[config.mk]
export PLATFORM = asap7
export DESIGN_NAME = pio_host_sequencer
export DESIGN_NICKNAME = d
export VERILOG_FILES = /design/src/rtl/pio_host_sequencer.sv
export SDC_FILE = /design/constraint.sdc
export NUM_CORES = 1
export LEC_CHECK = 0
export BUFFER_PORTS_ARGS = -buffer_cell BUFx2_ASAP7_75t_R
export CORE_AREA = 1 1 12.9 13.1
export CORNER = BC
export DETAILED_ROUTE_END_ITERATION = 16
export DIE_AREA = 0 0 13.9 14.1
export PLACE_DENSITY = 0.81
export SETUP_SLACK_MARGIN = 2.0
export SLEW_MARGIN = 20
export SYNTH_ARGS = -nofsm -noshare
export SYNTH_HDL_FRONTEND = slang
export SYNTH_SLANG_ARGS = --single-unit
[constraint.sdc]
# times in ps, capacitances in fF
create_clock -name clk -period 480 [get_ports clk]
set_input_delay 144 -clock clk [delete_from_list [all_inputs] [get_ports clk]]
set_output_delay 144 -clock clk [all_outputs]
set_load 3 [all_outputs]
[src/rtl/pio_host_sequencer.sv]
// pio_host_sequencer: host-side command sequencer for the pio block.
// Loads a program image (INSTR), replays a configuration descriptor list verbatim,
// then pumps data: TX stream -> PUSH and PULL -> RX stream, shared round-robin
// over NUM_SM machines. On stop it disables every machine with EN 0.
// Ports:
//   clk, reset             clock, synchronous active-high reset
//   start, stop            control pulses
//   prog_len/addr/data     program source (1-cycle read latency)
//   cfg_addr/data          descriptor source {mindex, action, data} (1-cycle latency)
//   action/index/mindex/din  pio command port (one command per cycle)
//   dout, full, empty      pio RX data and per-machine FIFO flags
//   tx_*                   TX stream in (valid/ready)
//   rx_*                   RX stream out (valid/ready holding register)
//   busy, done, err        status: not idle, entered RUN, descriptor overrun
module pio_host_sequencer #(
    parameter int unsigned NUM_SM    = 4,
    parameter int unsigned CFG_DEPTH = 64,
    parameter int unsigned RX_LAT    = 1
) (
    input  logic                         clk,
    input  logic                         reset,
    input  logic                         start,
    input  logic                         stop,
    input  logic [5:0]                   prog_len,
    output logic [4:0]                   prog_addr,
    input  logic [15:0]                  prog_data,
    output logic [$clog2(CFG_DEPTH)-1:0] cfg_addr,
    input  logic [37:0]                  cfg_data,
    output logic [3:0]                   action,
    output logic [4:0]                   index,
    output logic [1:0]                   mindex,
    output logic [31:0]                  din,
    input  logic [31:0]                  dout,
    input  logic [3:0]                   full,
    input  logic [3:0]                   empty,
    input  logic                         tx_valid,
    input  logic [1:0]                   tx_sm,
    input  logic [31:0]                  tx_data,
    output logic                         tx_ready,
    output logic                         rx_valid,
    output logic [1:0]                   rx_sm,
    output logic [31:0]                  rx_data,
    input  logic                         rx_ready,
    output logic                         busy,
    output logic                         done,
    output logic                         err
);

    localparam int unsigned CfgAw = $clog2(CFG_DEPTH);
    localparam logic [CfgAw-1:0] CfgLast = CfgAw'(CFG_DEPTH - 1);
    localparam logic [1:0] SmLast = 2'(NUM_SM - 1);

    localparam logic [3:0] ActNone  = 4'd0;
    localparam logic [3:0] ActInstr = 4'd1;
    localparam logic [3:0] ActPull  = 4'd3;
    localparam logic [3:0] ActPush  = 4'd4;
    localparam logic [3:0] ActEn    = 4'd6;

    typedef enum logic [2:0] {StIdle, StLoadProg, StLoadCfg, StRun, StDisable} state_e;

    state_e            state_q, state_d;
    logic [5:0]        len_q, len_d;
    logic [5:0]        paddr_q, paddr_d;
    logic              pv_q, pv_d;          // program word arriving this cycle
    logic [4:0]        pidx_q, pidx_d;
    logic [CfgAw-1:0]  caddr_q, caddr_d;
    logic              cdone_q, cdone_d;    // last descriptor address already fetched
    logic              cv_q, cv_d;          // descriptor arriving this cycle
    logic              clast_q, clast_d;    // ... and it is the final address
    logic              err_q, err_d;
    logic              done_q, done_d;
    logic [RX_LAT-1:0] pipe_q, pipe_d;      // PULL in flight, MSB = dout valid now
    logic [1:0]        pull_sm_q, pull_sm_d;
    logic [1:0]        last_q, last_d;
    logic [3:0]        blk_q, blk_d;
    logic              pri_rx_q, pri_rx_d;
    logic              stop_pend_q, stop_pend_d;
    logic [1:0]        dis_q, dis_d;
    logic              rx_valid_q, rx_valid_d;
    logic [1:0]        rx_sm_q, rx_sm_d;
    logic [31:0]       rx_data_q, rx_data_d;

    logic       tx_elig, rx_elig, rx_found, grant_tx, grant_rx;
    logic [1:0] rx_m, cand;

    // Eligibility. The scan wraps modulo 4; machines >= NUM_SM are skipped, which
    // keeps round-robin order among the real machines.
    always_comb begin
        tx_elig  = tx_valid && !full[tx_sm] && (32'(tx_sm) < NUM_SM) && !blk_q[tx_sm];
        rx_found = 1'b0;
        rx_m     = 2'd0;
        cand     = 2'd0;
        for (int i = 1; i <= 4; i++) begin
            cand = last_q + 2'(i);
            if (!rx_found && !empty[cand] && !blk_q[cand] && (32'(cand) < NUM_SM)) begin
                rx_found = 1'b1;
                rx_m     = cand;
            end
        end
        rx_elig = (pipe_q == '0) && (!rx_valid_q || rx_ready) && rx_found;
    end

    always_comb begin
        state_d     = state_q;
        len_d       = len_q;
        paddr_d     = paddr_q;
        pv_d        = 1'b0;
        pidx_d      = pidx_q;
        caddr_d     = caddr_q;
        cdone_d     = cdone_q;
        cv_d        = 1'b0;
        clast_d     = clast_q;
        err_d       = err_q;
        done_d      = 1'b0;
        pull_sm_d   = pull_sm_q;
        last_d      = last_q;
        blk_d       = 4'd0;
        pri_rx_d    = pri_rx_q;
        stop_pend_d = stop_pend_q;
        dis_d       = dis_q;
        action      = ActNone;
        index       = 5'd0;
        mindex      = 2'd0;
        din         = 32'd0;
        tx_ready    = 1'b0;
        grant_tx    = 1'b0;
        grant_rx    = 1'b0;

        // The last program word lands in the first LOAD_CFG cycle, so issue it
        // independently of the current state.
        if (pv_q) begin
            action = ActInstr;
            index  = pidx_q;
            din    = {16'h0000, prog_data};
        end

        unique case (state_q)
            StIdle: begin
                if (start) begin
                    err_d   = 1'b0;
                    len_d   = prog_len;
                    paddr_d = 6'd0;
                    caddr_d = '0;
                    cdone_d = 1'b0;
                    state_d = (prog_len == 6'd0) ? StLoadCfg : StLoadProg;
                end
            end
            StLoadProg: begin
                pv_d    = 1'b1;
                pidx_d  = paddr_q[4:0];
                paddr_d = paddr_q + 6'd1;
                if (paddr_q == len_q - 6'd1) state_d = StLoadCfg;
            end
            StLoadCfg: begin
                cv_d    = !cdone_q;
                clast_d = (caddr_q == CfgLast);
                if (!cdone_q) begin
                    if (caddr_q == CfgLast) cdone_d = 1'b1;
                    else                    caddr_d = caddr_q + 1'b1;
                end
                if (cv_q) begin
                    if (cfg_data[35:32] == ActNone) begin
                        // Terminator: not issued; discard the speculative fetch.
                        cv_d        = 1'b0;
                        done_d      = 1'b1;
                        state_d     = StRun;
                        pri_rx_d    = 1'b0;
                        last_d      = SmLast;
                        stop_pend_d = 1'b0;
                    end else begin
                        action = cfg_data[35:32];
                        mindex = cfg_data[37:36];
                        din    = cfg_data[31:0];
                        if (clast_q) begin
                            cv_d    = 1'b0;
                            err_d   = 1'b1;
                            state_d = StIdle;
                        end
                    end
                end
            end
            StRun: begin
                if (stop || stop_pend_q) begin
                    stop_pend_d = 1'b1;
                    if (pipe_q == '0) begin
                        stop_pend_d = 1'b0;
                        dis_d       = 2'd0;
                        state_d     = StDisable;
                    end
                end else begin
                    grant_tx = tx_elig && (!rx_elig || !pri_rx_q);
                    grant_rx = rx_elig && !grant_tx;
                    if (grant_tx) begin
                        action   = ActPush;
                        mindex   = tx_sm;
                        din      = tx_data;
                        tx_ready = 1'b1;
                        blk_d    = 4'b0001 << tx_sm;
                        pri_rx_d = 1'b1;
                    end else if (grant_rx) begin
                        action    = ActPull;
                        mindex    = rx_m;
                        blk_d     = 4'b0001 << rx_m;
                        pull_sm_d = rx_m;
                        last_d    = rx_m;
                        pri_rx_d  = 1'b0;
                    end
                end
            end
            StDisable: begin
                action = ActEn;
                mindex = dis_q;
                dis_d  = dis_q + 2'd1;
                if (dis_q == SmLast) state_d = StIdle;
            end
            default: state_d = StIdle;
        endcase
    end

    always_comb begin
        pipe_d     = (pipe_q << 1) | RX_LAT'(grant_rx);
        rx_valid_d = rx_valid_q;
        rx_sm_d    = rx_sm_q;
        rx_data_d  = rx_data_q;
        if (pipe_q[RX_LAT-1]) begin
            rx_valid_d = 1'b1;
            rx_sm_d    = pull_sm_q;
            rx_data_d  = dout;
        end else if (rx_ready) begin
            rx_valid_d = 1'b0;
        end
    end

    always_ff @(posedge clk) begin
        if (reset) begin
            state_q     <= StIdle;
            len_q       <= 6'd0;
            paddr_q     <= 6'd0;
            pv_q        <= 1'b0;
            pidx_q      <= 5'd0;
            caddr_q     <= '0;
            cdone_q     <= 1'b0;
            cv_q        <= 1'b0;
            clast_q     <= 1'b0;
            err_q       <= 1'b0;
            done_q      <= 1'b0;
            pipe_q      <= '0;
            pull_sm_q   <= 2'd0;
            last_q      <= SmLast;
            blk_q       <= 4'd0;
            pri_rx_q    <= 1'b0;
            stop_pend_q <= 1'b0;
            dis_q       <= 2'd0;
            rx_valid_q  <= 1'b0;
            rx_sm_q     <= 2'd0;
            rx_data_q   <= 32'd0;
        end else begin
            state_q     <= state_d;
            len_q       <= len_d;
            paddr_q     <= paddr_d;
            pv_q        <= pv_d;
            pidx_q      <= pidx_d;
            caddr_q     <= caddr_d;
            cdone_q     <= cdone_d;
            cv_q        <= cv_d;
            clast_q     <= clast_d;
            err_q       <= err_d;
            done_q      <= done_d;
            pipe_q      <= pipe_d;
            pull_sm_q   <= pull_sm_d;
            last_q      <= last_d;
            blk_q       <= blk_d;
            pri_rx_q    <= pri_rx_d;
            stop_pend_q <= stop_pend_d;
            dis_q       <= dis_d;
            rx_valid_q  <= rx_valid_d;
            rx_sm_q     <= rx_sm_d;
            rx_data_q   <= rx_data_d;
        end
    end

    assign prog_addr = paddr_q[4:0];
    assign cfg_addr  = caddr_q;
    assign rx_valid  = rx_valid_q;
    assign rx_sm     = rx_sm_q;
    assign rx_data   = rx_data_q;
    assign busy      = (state_q != StIdle);
    assign done      = done_q;
    assign err       = err_q;

endmodule

[asap7_excerpts/config.mk]
# From asap7/config.mk (excerpt)
# A value set with ?= is a default, which the design's own settings replace.
export DONT_USE_CELLS          = *x1p*_ASAP7* *xp*_ASAP7*
export DONT_USE_CELLS          += SDF* ICG*
export PLACE_DENSITY ?= 0.60
export MIN_ROUTING_LAYER       ?= M2
export MIN_CLK_ROUTING_LAYER   ?= M4
export MAX_ROUTING_LAYER       ?= M7
[asap7_excerpts/tech.lef]
# From asap7/lef/asap7_tech_1x_201209.lef (excerpt)
LAYER M1
  TYPE ROUTING ;
  DIRECTION VERTICAL ;
  PITCH 0.036 ;
  WIDTH 0.018 ;
END M1
LAYER M2
  TYPE ROUTING ;
  DIRECTION HORIZONTAL ;
  WIDTH 0.018 ;
  PITCH 0.045 0.036 ;
END M2
LAYER M3
  TYPE ROUTING ;
  DIRECTION VERTICAL ;
  PITCH 0.036 ;
  WIDTH 0.018 ;
END M3
LAYER M4
  TYPE ROUTING ;
  DIRECTION HORIZONTAL ;
  PITCH 0.048 ;
  WIDTH 0.024 ;
END M4
LAYER M5
  TYPE ROUTING ;
  DIRECTION VERTICAL ;
  PITCH 0.048 ;
  WIDTH 0.024 ;
END M5
LAYER M6
  TYPE ROUTING ;
  DIRECTION HORIZONTAL ;
  PITCH 0.064 ;
  WIDTH 0.032 ;
END M6
LAYER M7
  TYPE ROUTING ;
  DIRECTION VERTICAL ;
  PITCH 0.064 ;
  WIDTH 0.032 ;
  TYPE ROUTING ;
  DIRECTION VERTICAL ;
END M7
# From asap7/lef/asap7sc7p5t_28_R_1x_220121a.lef (excerpt)
SITE asap7sc7p5t
  CLASS CORE ;
  SIZE 0.054 BY 0.270 ;
END asap7sc7p5t
[asap7_excerpts/setRC.tcl]
# From asap7/setRC.tcl (excerpt)
# kohm/um and fF/um, for estimates until the routed wires are extracted.
set_layer_rc -layer M2 -resistance 4.62311E-02 -capacitance 1.84542E-01
set_layer_rc -layer M3 -resistance 3.63251E-02 -capacitance 1.53955E-01
set_layer_rc -layer M4 -resistance 2.03083E-02 -capacitance 1.89434E-01
set_layer_rc -layer M5 -resistance 1.93005E-02 -capacitance 1.71593E-01
set_layer_rc -layer M6 -resistance 1.18619E-02 -capacitance 1.76146E-01
set_layer_rc -layer M7 -resistance 1.25311E-02 -capacitance 1.47030E-01
set_wire_rc -signal -resistance 3.23151E-02 -capacitance 1.73323E-01
set_wire_rc -clock -resistance 5.13971E-02 -capacitance 1.44549E-01
[asap7_excerpts/cells.lib]
/* An excerpt, not the whole library; the values are those that the flow read. It holds, for a
   selection of cell families, the type with the most total area after synthesis (run 1). It also
   covers part of the worst setup path after layout (run 1). Some of that path's arcs have their
   delay table, with only the index points near the path's slews and loads. Of an arc's conditions,
   only those that set its delay on the path are kept. Further tables are examples, with their first
   few index points only. All files have the units and conditions of the first. Other cells,
   attributes and tables are omitted. */
/* asap7/lib/NLDM/asap7sc7p5t_AO_RVT_FF_nldm_211120.lib.gz */
library (asap7sc7p5t_AO_RVT_FF_nldm_211120) {
  delay_model : table_lookup;
  capacitive_load_unit (1,ff);
  leakage_power_unit : "1pW";
  time_unit : "1ps";
  voltage_unit : "1V";
  input_threshold_pct_fall : 50;
  input_threshold_pct_rise : 50;
  nom_temperature : 0;
  nom_voltage : 0.77;
  output_threshold_pct_fall : 50;
  output_threshold_pct_rise : 50;
  slew_lower_threshold_pct_fall : 10;
  slew_lower_threshold_pct_rise : 10;
  slew_upper_threshold_pct_fall : 90;
  slew_upper_threshold_pct_rise : 90;
  operating_conditions (PVT_0P77V_0C) {
    process : 1;
    temperature : 0;
    voltage : 0.77;
  }
  lu_table_template (delay_template_7x7_x1) {
    variable_1 : input_net_transition;
    variable_2 : total_output_net_capacitance;
  }
  cell (AO21x1_ASAP7_75t_R) {
    area : 0.08748;
    pin (Y) {
      direction : output;
      function : "(A1 * A2) + (B)";
      max_capacitance : 46.08;
      timing () {
        related_pin : "B";
        timing_sense : positive_unate;
        timing_type : combinational;
        when : "(!A1 * A2)";
        cell_fall (delay_template_7x7_x1) {
          index_1 ("5, 10");
          index_2 ("0.72, 1.44");
          values ( \
            "14.9859, 17.1689", \
            "16.1007, 18.2854" \
          );
        }
      }
    }
    pin (A1) {
      direction : input;
      capacitance : 0.620008;
      rise_capacitance : 0.620008;
      fall_capacitance : 0.611597;
    }
    pin (A2) {
      direction : input;
      capacitance : 0.634173;
      rise_capacitance : 0.634173;
      fall_capacitance : 0.634001;
    }
    pin (B) {
      direction : input;
      capacitance : 0.634463;
      rise_capacitance : 0.626818;
      fall_capacitance : 0.634463;
    }
  }
}
/* asap7/lib/NLDM/asap7sc7p5t_INVBUF_RVT_FF_nldm_220122.lib.gz */
library (asap7sc7p5t_INVBUF_RVT_FF_nldm_211120) {
  lu_table_template (delay_template_7x7_x1) {
    variable_1 : input_net_transition;
    variable_2 : total_output_net_capacitance;
  }
  cell (BUFx4f_ASAP7_75t_R) {
    area : 0.11664;
    pin (Y) {
      direction : output;
      function : "A";
      max_capacitance : 184.32;
      timing () {
        related_pin : "A";
        timing_sense : positive_unate;
        timing_type : combinational;
        cell_fall (delay_template_7x7_x1) {
          index_1 ("5, 10");
          index_2 ("2.88, 5.76");
          values ( \
            "12.8191, 15.0062", \
            "14.5053, 16.6978" \
          );
        }
      }
    }
    pin (A) {
      direction : input;
      capacitance : 1.08995;
      rise_capacitance : 1.08995;
      fall_capacitance : 1.08939;
    }
  }
  cell (BUFx6f_ASAP7_75t_R) {
    area : 0.1458;
    pin (Y) {
      direction : output;
      function : "A";
      max_capacitance : 184.32;
      timing () {
        related_pin : "A";
        timing_sense : positive_unate;
        timing_type : combinational;
        cell_fall (delay_template_7x7_x1) {
          index_1 ("20, 40, 80");
          index_2 ("2.88, 5.76, 11.52");
          values ( \
            "16.4406, 18.0847, 20.795", \
            "20.8547, 22.59, 25.426", \
            "27.0463, 28.9333, 31.9833" \
          );
        }
      }
    }
    pin (A) {
      direction : input;
      capacitance : 1.33316;
      rise_capacitance : 1.33316;
      fall_capacitance : 1.32962;
    }
  }
  cell (INVx4_ASAP7_75t_R) {
    area : 0.08748;
    pin (Y) {
      direction : output;
      function : "!A";
      max_capacitance : 184.32;
      timing () {
        related_pin : "A";
        timing_sense : negative_unate;
        timing_type : combinational;
        cell_fall (delay_template_7x7_x1) {
          index_1 ("10, 20");
          index_2 ("2.88, 5.76");
          values ( \
            "5.67323, 7.83062", \
            "7.1301, 9.94438" \
          );
        }
      }
    }
    pin (A) {
      direction : input;
      capacitance : 2.5933;
      rise_capacitance : 2.5933;
      fall_capacitance : 2.58961;
    }
  }
}
/* asap7/lib/NLDM/asap7sc7p5t_OA_RVT_FF_nldm_211120.lib.gz */
library (asap7sc7p5t_OA_RVT_FF_nldm_211120) {
  lu_table_template (delay_template_7x7_x1) {
    variable_1 : input_net_transition;
    variable_2 : total_output_net_capacitance;
  }
  cell (OA211x2_ASAP7_75t_R) {
    area : 0.11664;
    leakage_power () {
      value : 109.87;
    }
    pin (Y) {
      direction : output;
      function : "(A1 * B * C) + (A2 * B * C)";
      max_capacitance : 92.16;
      timing () {
        related_pin : "C";
        timing_sense : positive_unate;
        timing_type : combinational;
        when : "(A1 * A2 * B)";
        cell_fall (delay_template_7x7_x1) {
          index_1 ("5, 10, 20");
          index_2 ("2.88, 5.76, 11.52");
          values ( \
            "30.0481, 34.6625, 42.3958", \
            "31.5883, 36.2155, 43.9349", \
            "34.8739, 39.486, 47.2416" \
          );
        }
      }
    }
    pin (A1) {
      direction : input;
      capacitance : 0.541166;
      rise_capacitance : 0.536639;
      fall_capacitance : 0.541166;
    }
    pin (A2) {
      direction : input;
      capacitance : 0.570419;
      rise_capacitance : 0.570067;
      fall_capacitance : 0.570419;
    }
    pin (B) {
      direction : input;
      capacitance : 0.437017;
      rise_capacitance : 0.437017;
      fall_capacitance : 0.430291;
    }
    pin (C) {
      direction : input;
      capacitance : 0.447261;
      rise_capacitance : 0.447261;
      fall_capacitance : 0.439142;
    }
  }
}
/* asap7/lib/NLDM/asap7sc7p5t_SIMPLE_RVT_FF_nldm_211120.lib.gz */
library (asap7sc7p5t_SIMPLE_RVT_FF_nldm_250407) {
  lu_table_template (delay_template_7x7) {
    variable_1 : input_net_transition;
    variable_2 : total_output_net_capacitance;
  }
  cell (AND4x2_ASAP7_75t_R) {
    area : 0.11664;
    pin (Y) {
      direction : output;
      function : "(A * B * C * D)";
      max_capacitance : 92.16;
      timing () {
        related_pin : "C";
        timing_sense : positive_unate;
        timing_type : combinational;
        cell_fall (delay_template_7x7) {
          index_1 ("5, 10");
          index_2 ("1.44, 2.88");
          values ( \
            "13.2286, 15.3697", \
            "14.9446, 17.0871" \
          );
        }
      }
    }
    pin (A) {
      direction : input;
      capacitance : 0.656848;
      rise_capacitance : 0.655768;
      fall_capacitance : 0.656848;
    }
    pin (B) {
      direction : input;
      capacitance : 0.613642;
      rise_capacitance : 0.613642;
      fall_capacitance : 0.602716;
    }
    pin (C) {
      direction : input;
      capacitance : 0.611367;
      rise_capacitance : 0.611367;
      fall_capacitance : 0.600087;
    }
    pin (D) {
      direction : input;
      capacitance : 0.629098;
      rise_capacitance : 0.629098;
      fall_capacitance : 0.616871;
    }
  }
  cell (OR2x2_ASAP7_75t_R) {
    area : 0.08748;
    cell_leakage_power : 106.799;
    leakage_power () {
      value : 106.799;
    }
    pin (Y) {
      direction : output;
      function : "(A) + (B)";
      max_capacitance : 92.16;
    }
    pin (A) {
      direction : input;
      capacitance : 0.574119;
      rise_capacitance : 0.561511;
      fall_capacitance : 0.574119;
    }
    pin (B) {
      direction : input;
      capacitance : 0.572042;
      rise_capacitance : 0.572042;
      fall_capacitance : 0.571471;
    }
  }
  cell (OR4x1_ASAP7_75t_R) {
    area : 0.10206;
    pin (Y) {
      direction : output;
      function : "(A) + (B) + (C) + (D)";
      max_capacitance : 46.08;
      timing () {
        related_pin : "B";
        timing_sense : positive_unate;
        timing_type : combinational;
        cell_fall (delay_template_7x7) {
          index_1 ("5, 10");
          index_2 ("1.44, 2.88");
          values ( \
            "26.6206, 31.3224", \
            "27.5613, 32.2623" \
          );
        }
      }
    }
    pin (A) {
      direction : input;
      capacitance : 0.65693;
      rise_capacitance : 0.65693;
      fall_capacitance : 0.65538;
    }
    pin (B) {
      direction : input;
      capacitance : 0.613645;
      rise_capacitance : 0.602144;
      fall_capacitance : 0.613645;
    }
    pin (C) {
      direction : input;
      capacitance : 0.612334;
      rise_capacitance : 0.599666;
      fall_capacitance : 0.612334;
    }
    pin (D) {
      direction : input;
      capacitance : 0.630443;
      rise_capacitance : 0.61667;
      fall_capacitance : 0.630443;
    }
  }
}
/* asap7/lib/NLDM/asap7sc7p5t_SEQ_RVT_FF_nldm_220123.lib */
library (asap7sc7p5t_SEQ_RVT_FF_nldm_220123) {
  power_lut_template (passive_power_template_7x1) {
    variable_1 : input_transition_time;
  }
  cell (DFFHQNx1_ASAP7_75t_R) {
    area : 0.2916;
    leakage_power () {
      value : 150.698;
    }
    pin (QN) {
      direction : output;
      function : "IQN";
      max_capacitance : 46.08;
    }
    pin (CLK) {
      direction : input;
      capacitance : 0.52201;
      rise_capacitance : 0.517449;
      fall_capacitance : 0.52201;
      internal_power () {
        when : "(!D * !QN)";
        fall_power (passive_power_template_7x1) {
          index_1 ("5, 10, 20");
          values ( \
            "0.729938, 0.724046, 0.718802" \
          );
        }
      }
    }
    pin (D) {
      direction : input;
      capacitance : 0.62135;
      rise_capacitance : 0.62135;
      fall_capacitance : 0.619256;
    }
    ff (IQN,IQNN) {
      clocked_on : "CLK";
      next_state : "!D";
    }
  }
}
# --- Use of the excerpt's cells after synthesis (run 1) ---
synth_cell_usage:
  columns: ["cell_type", "n", "total_area_um2"]
  rows:
  - ["DFFHQNx1", 80, 23.328]
  - ["OA211x2", 53, 6.182]
  - ["OR2x2", 42, 3.674]
  - ["AO21x1", 39, 3.412]
  - ["OR4x1", 11, 1.123]
  - ["BUFx6f", 2, 0.292]
  - ["AND4x2", 2, 0.233]
  - ["BUFx4f", 1, 0.117]
  - ["INVx4", 1, 0.087]
  - ["other types (30)", 344, 30.268]
  - ["total", 575, 68.716]

# --- Cell delays on the worst setup path of the routed design (run 1) ---
# With extracted wires. A load is pins plus wire; the timer also models wire resistance, so a delay can differ from the table's value at that load.
layout_path_start:
  kind: "input-to-output"
  port_arrival_ps: 144.0
layout_path_arcs:
  columns: ["cell_type", "pins", "edge_in_out", "input_wire_delay_ps", "input_transition_ps", "load_fF", "arc_delay_ps", "t_out_ps"]
  rows:
  - ["BUFx4f", "A to Y", "rise to rise", 0.1, 0.4, 5.47, 12.9, 157.0]
  - ["INVx4", "A to Y", "rise to fall", 0.4, 11.7, 3.68, 6.4, 163.8]
  - ["BUFx4f", "A to Y", "fall to fall", 0.3, 8.0, 2.15, 13.2, 177.3]
  - ["AND4x2", "C to Y", "fall to fall", 0.1, 6.0, 0.65, 12.4, 189.8]
  - ["OR4x1", "B to Y", "fall to fall", 0.0, 5.0, 1.48, 26.7, 216.5]
  - ["OA211x2", "C to Y", "fall to fall", 0.1, 14.0, 7.13, 39.1, 255.8]
  - ["BUFx6f", "A to Y", "fall to fall", 0.6, 25.9, 5.88, 18.9, 275.2]
  - ["AO32x1", "A3 to Y", "fall to fall", 1.6, 10.7, 0.66, 22.9, 299.8]
  - ["AO21x1", "B to Y", "fall to fall", 0.0, 9.7, 0.99, 16.8, 316.6]
  - ["BUFx3", "A to Y", "fall to fall", 0.1, 8.7, 3.20, 15.1, 331.9]
layout_path_end:
  t_arrival_ps: 332.2
  t_required_ps: 336.0
  path_slack_ps: 3.8

==> metrics, run 1 <==
status finished clean; crit-path cells BUFx4f -> INVx4 -> BUFx4f -> AND4x2 -> OR4x1 -> OA211x2 -> BUFx6f -> AO32x1 -> AO21x1 -> BUFx3; largest family of logic cells by synthesized area compound AO/OA/AOI/OAI gates; Initial DRC Count 181; io pins 233; Synthesis Warnings 1; CTS buffer count 9; largest net degree at the start of global routing 38; max layer used M5; period utilisation layout 99.2%; Worst Path Max Fanout 8; Pre-antenna DRT Iters 4; CTS H-tree depth 3; final hold slack 36.4 ps; mapped cell area 68.7 sq um; peak supply drop 2.66 mV; Fillers 757; Syn Inst Count 575; final slew viol count 0; CP Launch Type primary input; Root Driver BUFx4; row count 44; die area 196 sq um; top post-synthesis cells by area DFFHQNx1, OA211x2, OR2x2, INVx1, AO21x1; DR vias/cell 7.39; P per Cell Area 9100 nW/um^2; per-cell routed wire length 2.20 um; prevailing post-synth register cell DFFHQNx1; area leader, netlist DFFHQNx1; insertion delay to the later sink of the worst-skew pair 48 ps; xor and xnor fraction of the mapped netlist area 0.467%; Buf/Inv on CP 5; Final min period 476 ps; Initial Utilization 48.9%; gr ovfl total 0; first-pass GRT wire length 2.94 mm; leak pwr 60.5 nW; max_cap viols 0; hpwl dp 1.51 mm; Layout area overhead 27.9%; Hold Path Class reg2reg; Multi-input gate area 38.1 sq um; critical path's top delay family compound AO/OA/AOI/OAI gates; Final Hold Vio Count 0; fmax 2100 MHz; hold_buf cts 0; final WL 1.94 mm; syn nets 715; share of cells above drive strength 1 53.9%; worst setup path startpoint tx_sm[1]; Worst setup EP type primary output; CTS tree built; crit path kind in2out; sequential area share after synthesis 33.9%; Final setup viols 0; compound-gate portion of the synthesized area 29.9%; Worst Tran Pin Value 174 ps; nets@finish 930; Slew headroom 45.6%; RSZ-0062 raised after global routing true; DRC Markers 0; #FFs+latches synth 80; chip width 13.9 um; Core ar. 140 sq um; WL M2 665 um; M4 routed WL 248 um; Synth cell types 39; Yosys top cell area share 33.9%; slowest CP cell OA211x2; Adder-Cell Fraction of Synth Area 0%; CP peak stage delay 39 ps; FF-to-FF Start pipe_q; asr flop ratio synth 0%; vias in the first global route 6146; clock sink count 80; gpl congestion 0.639; Avg Cell Area, Syn 0.120 sq um; Critical Path RT 336 ps; gr usage total 11.6%; post-route ant nets 0; overall via count from detail_route 6519; Reg area 23.3 sq um; PortBufs 232; Core Util, Final 62.5%; # diodes 0; Die Span Y 14.1 um; Final Skew 3.55 ps; clk buf depth 2; CP arrival 332 ps; Crit path top cell by count BUFx4f; Simple-Gate Fraction of Synth Area 24.8%; Clock transition at path regs 18 ps; Hold Crit Start err; WL M3 836 um
## through the flow
stage          instances  area, sq um  worst slack [ps]  total power (W)  setup TNS [ps]
3_5_place_dp         865         85.8             -2.43         0.000644           -19.4
5_1_grt              882         87.9              1.27         0.000823               0
6_report             882         87.9              3.79         0.000800               0
3_3_place_gp         865         85.8              2.36         0.000640               0
4_1_cts              880         87.4              2.50         0.000798               0
2_1_floorplan        575         68.7              31.5         0.000579               0
## sequential cells by signal, summed over array words and instances, names as in the netlist, 3 cells and up
register,count
state_q,3
rx_data,32
cfg_addr,6
pidx_q,5
paddr_q,6
len_q,6
blk_q,4
## synthesized netlist by cell type (3+ instances only)
| cell | count |
|---|---|
| NOR2x1 | 15 |
| OR5x1 | 4 |
| OA21x2 | 11 |
| AOI21x1 | 13 |
| OAI21x1 | 8 |
| AO221x1 | 8 |
| INVx2 | 4 |
| OR3x1 | 20 |
| AO21x1 | 39 |
| OR4x1 | 11 |
| AND3x1 | 21 |
| AND4x1 | 4 |
| AO222x2 | 11 |
| OR2x2 | 42 |
| DFFHQNx1 | 80 |
| AND2x2 | 32 |
| BUFx3 | 4 |
| INVx1 | 82 |
| NAND3x1 | 3 |
| AO32x1 | 29 |
| BUFx2 | 35 |
| NAND2x1 | 25 |
| OA211x2 | 53 |
## worst paths after layout
check                           slack (ps)          to  cells after the start
worst max-delay path                     4     din[12]                     10
worst min-delay path                    36         err                      1
worst max register to register         197  state_q[1]                      6
worst min register to register          36         err                      1
## cell families after synthesis
group | count (synthesis)
flops | 80
simple gates | 185
compound gates | 178
buf+inv | 130
xor+xnor | 2
## power breakdown
part           internal, W  switching (W)
Clock            0.0000690      0.0000920
Combinational     0.000152       0.000158
Sequential        0.000297      0.0000319
Total             0.000518       0.000282
## final cells by class
class	count	share of cell area, %
clock inverters	4	0.382
clock buffers	11	1.44
inverters	87	4.45
well taps	88	2.92
multi-input cells	366	43.3
flip-flops and latches	80	26.5
repair buffers	246	20.9
## cell usage in the layout, fill, tap and decap left out, types with 4 or more instances in the layout
cell,synthesis,routed
DFFHQNx1,80,80
OAI21x1,8,8
BUFx2,35,226
NOR2x1,15,15
AO221x1,8,8
OA21x2,11,11
AOI21x1,13,13
BUFx4,0,9
OR5x1,4,4
NAND2x1,25,25
OA211x2,53,53
OR3x1,20,20
INVx2,4,4
AO21x1,39,38
OR4x1,11,11
OR2x2,42,42
AO222x2,11,11
INVx1,82,82
AND3x1,21,21
BUFx3,4,16
AO32x1,29,29
AND4x1,4,4
AND2x2,32,32
## timing repair
| item | 4_1_cts | 5_1_grt |
|---|---|---|
| setup buffers | 0 | 1 |
| gates cloned | 0 | 1 |
| gates resized for setup | 1 | 10 |
| pin swaps | 0 | 6 |
| endpoints found under the hold margin | 0 | 0 |
| setup endpoints to repair | 10 | 19 |
## layer usage
layer	up-vias	global-route usage [%]
M1	2469	-
M5	0	5.74
M3	539	21.5
M7	-	0
M2	3324	24.9
M6	0	0
M4	187	4.94
Power figures use the tool's default switching activity.
==> run 2: changes to the inputs <==
PLACE_DENSITY = unset   (was 0.81)
PLACE_DENSITY_LB_ADDON = 0.08   (was unset)
SKIP_CTS_REPAIR_TIMING = 1   (was unset)
SLEW_MARGIN = unset   (was 20)
==> metrics, run 2 (synthesized netlist as in run 1, its figures left out) <==
gr ovfl total 0 (unchanged); largest net degree at the start of global routing 38 (unchanged); placed insts 870 (+0.58%); Hold Path Class reg2reg; DRC Markers 0 (unchanged); final WL 1.87 mm (-4.0%); CTS tree built; Initial DRC Count 104 (-43%); first-pass GRT wire length 2.83 mm (-3.6%); hpwl dp 1.44 mm (-4.8%); chip width 13.9 um (unchanged); Worst Path Max Fanout 6 (-2); Finished Cell Area 88.9 sq um (+1.1%); Layout area overhead 29.3%; Worst setup EP type primary output; final hold slack 36.3 ps (-0.0661 ps); Worst Tran Pin Value 94.1 ps (-80.1 ps); Critical Path RT 336 ps (about the same); Final Skew 3.05 ps (-0.494 ps); Pre-antenna DRT Iters 4 (unchanged); clk buf depth 2 (unchanged); # diodes 0 (unchanged); Final min period 474 ps (-2.09 ps); CTS H-tree depth 3 (unchanged); status finished clean; CTS buffer count 9 (unchanged); Clock transition at path regs 20 ps (about the same); final cell count without fillers 889 (+0.79%); CP peak stage delay 34 ps (-5 ps); Final Hold Vio Count 0 (unchanged); RSZ-0062 raised after global routing false; Setup TNS 0 ps (unchanged); fmax 2110 MHz (+0.44%); max_cap viols 0 (unchanged); peak supply drop 2.95 mV (+11%); overall via count from detail_route 6417 (-1.6%); row count 44 (unchanged); period utilisation layout 98.8% (-0.44 points); die area 196 sq um (unchanged); leak pwr 61.4 nW (+1.5%); vias in the first global route 6142 (-0.065%); Core ar. 140 sq um (unchanged); final slew viol count 0 (unchanged); Die Span Y 14.1 um (unchanged); CP arrival 330 ps (-2 ps); CP Launch Type primary input; Root Driver BUFx4; Crit path top cell by count BUFx2; placed cell area 86.3 sq um (+0.51%); Initial Utilization 48.9% (unchanged); Slew headroom 70.6% (+25 points); crit path kind in2out; per-cell routed wire length 2.10 um (-4.8%); most common cell after layout, fill and taps aside BUFx2; gpl congestion 0.611 (-4.4%); crit-path cells BUFx2 -> INVx2 -> OR4x2 -> AND4x1 -> OR4x1 -> AO21x2 -> AO222x2 -> BUFx2; io pins 233 (unchanged); post-route ant nets 0 (unchanged); Final setup viols 0 (unchanged); max reg flops 32 (unchanged); insertion delay to the later sink of the worst-skew pair 48 ps (about the same); nets@finish 937 (+0.75%); Fillers 771 (+1.8%); clock sink count 80 (unchanged); share of cells above drive strength 1 54.3% (+0.40 points); slowest CP cell OR4x1; Final Power 0.000831 W (+3.9%); P per Cell Area 9350 nW/um^2 (+2.8%); DR vias/cell 7.22 (-2.3%); gr usage total 11.1% (-0.49 points); PortBufs 232 (unchanged); most frequent cells in the layout BUFx2, INVx1, DFFHQNx1, OA211x2, OR2x2
==> run 2: changes by cell type in the layout (fill, tap and decap cells not counted) <==
cell / change
BUFx2: +5
INVx3: -3
BUFx3: +2
INVx5: +2
AO21x2: +1
BUFx24: +1
BUFx4f: -1
BUFx6f: +1
INVx6: -1
==> run 2: metal layers <==
metal	routed length, um	GRT usage (%)	share of wire (%)
M2	689	24.0	37
M3	802	20.3	43
M4	215	4.82	12
M5	157	5.51	8.4
M6	0	0	0
M7	0	0	0
==> run 2: critical path, delay by kind of cell <==
| family | cells | cell delay [ps] |
|---|---|---|
| buf+inv | 3 | 45 |
| compound gates | 2 | 58 |
| simple gates | 3 | 80 |
==> run 2: layout make-up <==
class                      instances  area [sq um]  area share [%]
multi-input combinational        367          38.2            43.0
clock buffer                      13          1.82            2.05
clock inverter                     2         0.204           0.230
tap                               88          2.57            2.89
timing repair buffer             252          18.9            21.2
sequential                        80          23.3            26.3
inverter                          87          3.91            4.40
==> run 2: stage by stage <==
stage | worst slack (ps) | utilization [%]
3_5_place_dp | -5.12 | 61.4
4_1_cts | -4.38 | 62.8
3_3_place_gp | -0.873 | 61.4
2_1_floorplan | 31.5 | -
6_report | 5.88 | 63.2
5_1_grt | 3.17 | 63.2
==> run 2: final timing paths <==
path | startpoint | end | slack [ps] | cells after the start
hold / removal | err | err | 36 | 1
setup reg to reg | state_q[1] | cfg_addr[2] | 235 | 6
setup / recovery | tx_sm[0] | din[9] | 6 | 8
hold reg to reg | err | err | 36 | 1
==> run 2: power by group <==
part / total (W) / switching (W) / internal (W)
combinational: 0.000310 / 0.000158 / 0.000152
sequential: 0.000329 / 0.0000319 / 0.000297
clock: 0.000192 / 0.0000922 / 0.0000998
==> run 3: changes to the inputs <==
==> constraint.sdc (replaced) <==
# times in ps, capacitances in fF
create_clock -name clk -period 480 [get_ports clk]
set_input_delay 48 -clock clk [delete_from_list [all_inputs] [get_ports clk]]
set_output_delay 48 -clock clk [all_outputs]
set_load 3 [all_outputs]
==> metrics, run 3 (synthesized netlist as in run 1, its figures left out) <==
Worst setup EP type primary output; Layout area overhead 27.9%; P per Cell Area 9970 nW/um^2 (+6.6%); WL M3 779 um (-2.9%); sequential share of power 37.5% (-2.1 points); share of cells above drive strength 1 53.1% (-1.2 points); most frequent cells in the layout BUFx2, INVx1, DFFHQNx1, OA211x2, OR2x2; Sw Pwr 0.000283 W (+0.58%); nets@finish 918 (-2.0%); period utilisation layout 70.7% (-28 points); gpl congestion 0.617 (+1.0%); PortBufs 232 (unchanged); DR vias/cell 7.29 (+0.99%); Pre-antenna DRT Iters 4 (unchanged); r2r setup slk 235 ps (about the same); Core ar. 140 sq um (unchanged); gr ovfl total 0 (unchanged); Root Driver BUFx4; most common cell after layout, fill and taps aside BUFx2; CP Launch Type flop; status finished clean; Clock Power Share 28.0% (+4.9 points); crit path kind reg2out; internal power 0.000593 W (+8.0%); gr usage total 11.0% (-0.099 points); WL M2 689 um (unchanged); first-pass GRT wire length 2.80 mm (-1.1%); Worst Path Max Fanout 27 (+21); # diodes 0 (unchanged); final slew viol count 0 (unchanged); Critical Path RT 432 ps (+96 ps); chip width 13.9 um (unchanged); final WL 1.83 mm (-1.9%); clk buf depth 2 (unchanged); Fillers 756 (-1.9%); Final min period 339 ps (-135 ps); Sw Ratio 32.4% (-1.6 points); peak supply drop 2.82 mV (-4.4%); Reg area 23.3 sq um (unchanged); largest net degree at the start of global routing 53 (+39%); hpwl dp 1.41 mm (-2.3%); Final setup viols 0 (unchanged); DRC Markers 0 (unchanged); Final Power 0.000876 W (+5.5%); per-cell routed wire length 2.10 um (+0.15%); Final Skew 3.15 ps (+0.0977 ps); Initial Utilization 48.9% (unchanged); fmax 2950 MHz (+40%); CTS buffer count 9 (unchanged); overall via count from detail_route 6349 (-1.1%); Combinational Power Share 34.5% (-2.8 points); CTS tree built; Final Hold Vio Count 0 (unchanged); CTS H-tree depth 3 (unchanged); row count 44 (unchanged); CP arrival 291 ps (-39 ps); Setup TNS 0 ps (unchanged); M4 routed WL 201 um (-6.5%); Hold Path Class in2reg; clock sink count 80 (unchanged); vias in the first global route 5956 (-3.0%); max_cap viols 0 (unchanged); leak pwr 60.1 nW (-2.1%); Slew headroom 72.5% (+1.9 points); post-route ant nets 0 (unchanged); max reg flops 32 (unchanged); Clock transition at path regs 21 ps (about the same); Die Span Y 14.1 um (unchanged); Worst Tran Pin Value 88.1 ps (-6.00 ps); io pins 233 (unchanged); RSZ-0062 raised after global routing false; insertion delay to the later sink of the worst-skew pair 48 ps (about the same); die area 196 sq um (unchanged); Multi-input gate area 37.9 sq um (-0.69%); Initial DRC Count 201 (+93%)
[run 3: cell type report]
class | instances | area share, %
Sequential cell | 80 | 26.6
Clock inverter | 2 | 0.448
Multi-Input combinational cell | 365 | 43.1
Inverter | 87 | 4.45
Timing Repair Buffer | 235 | 19.5
Tap cell | 88 | 2.92
Clock buffer | 14 | 2.94
[run 3: stage by stage]
| step | util, % | setup WS, ps | area (sq um) | cells | hold WS [ps] |
|---|---|---|---|---|---|
| after floorplan | - | 224 | 68.7 | 575 | 35.3 |
| after global placement | 60.4 | 183 | 84.9 | 855 | 36.7 |
| after detailed placement | 60.4 | 178 | 84.9 | 855 | 36.3 |
| after CTS | 62.5 | 142 | 87.9 | 871 | 17.4 |
| after global routing | 62.5 | 129 | 87.9 | 871 | 16.0 |
| final | 62.5 | 141 | 87.9 | 871 | 18.7 |
[run 3: per-layer routing]
layer,track usage (%),up-vias,part of all wire [%]
M3,19.7,502,43
M5,5.62,0,8.7
M7,0,-,0
M6,0,0,0
M2,24.5,3225,38
M4,4.47,177,11
M1,-,2445,-
[run 3: power groups by stage]
stage | clock [W] | combinational, W | sequential (W)
global route | 0.000254 | 0.000315 | 0.000330
finish | 0.000245 | 0.000302 | 0.000329
floorplan | 0 | 0.000254 | 0.000325
detailed placement | 0 | 0.000301 | 0.000339
CTS | 0.000247 | 0.000303 | 0.000329
global placement | 0 | 0.000299 | 0.000338
[run 3: path summary, 6_finish.rpt]
path | from | endpoint | depth (start not counted)
hold / removal | prog_len[5] | len_q[5] | 2
setup reg to reg | state_q[1] | cfg_addr[2] | 6
setup / recovery | state_q[1] | din[8] | 6
hold reg to reg | err | err | 1
[run 3: critical path, stage by stage, from the launching register on]
cell and delay [ps]:
DFFHQNx1 58, INVx2 18, AND3x1 44, AND2x2 51
AO32x1 33, AO21x1 16, BUFx2 17
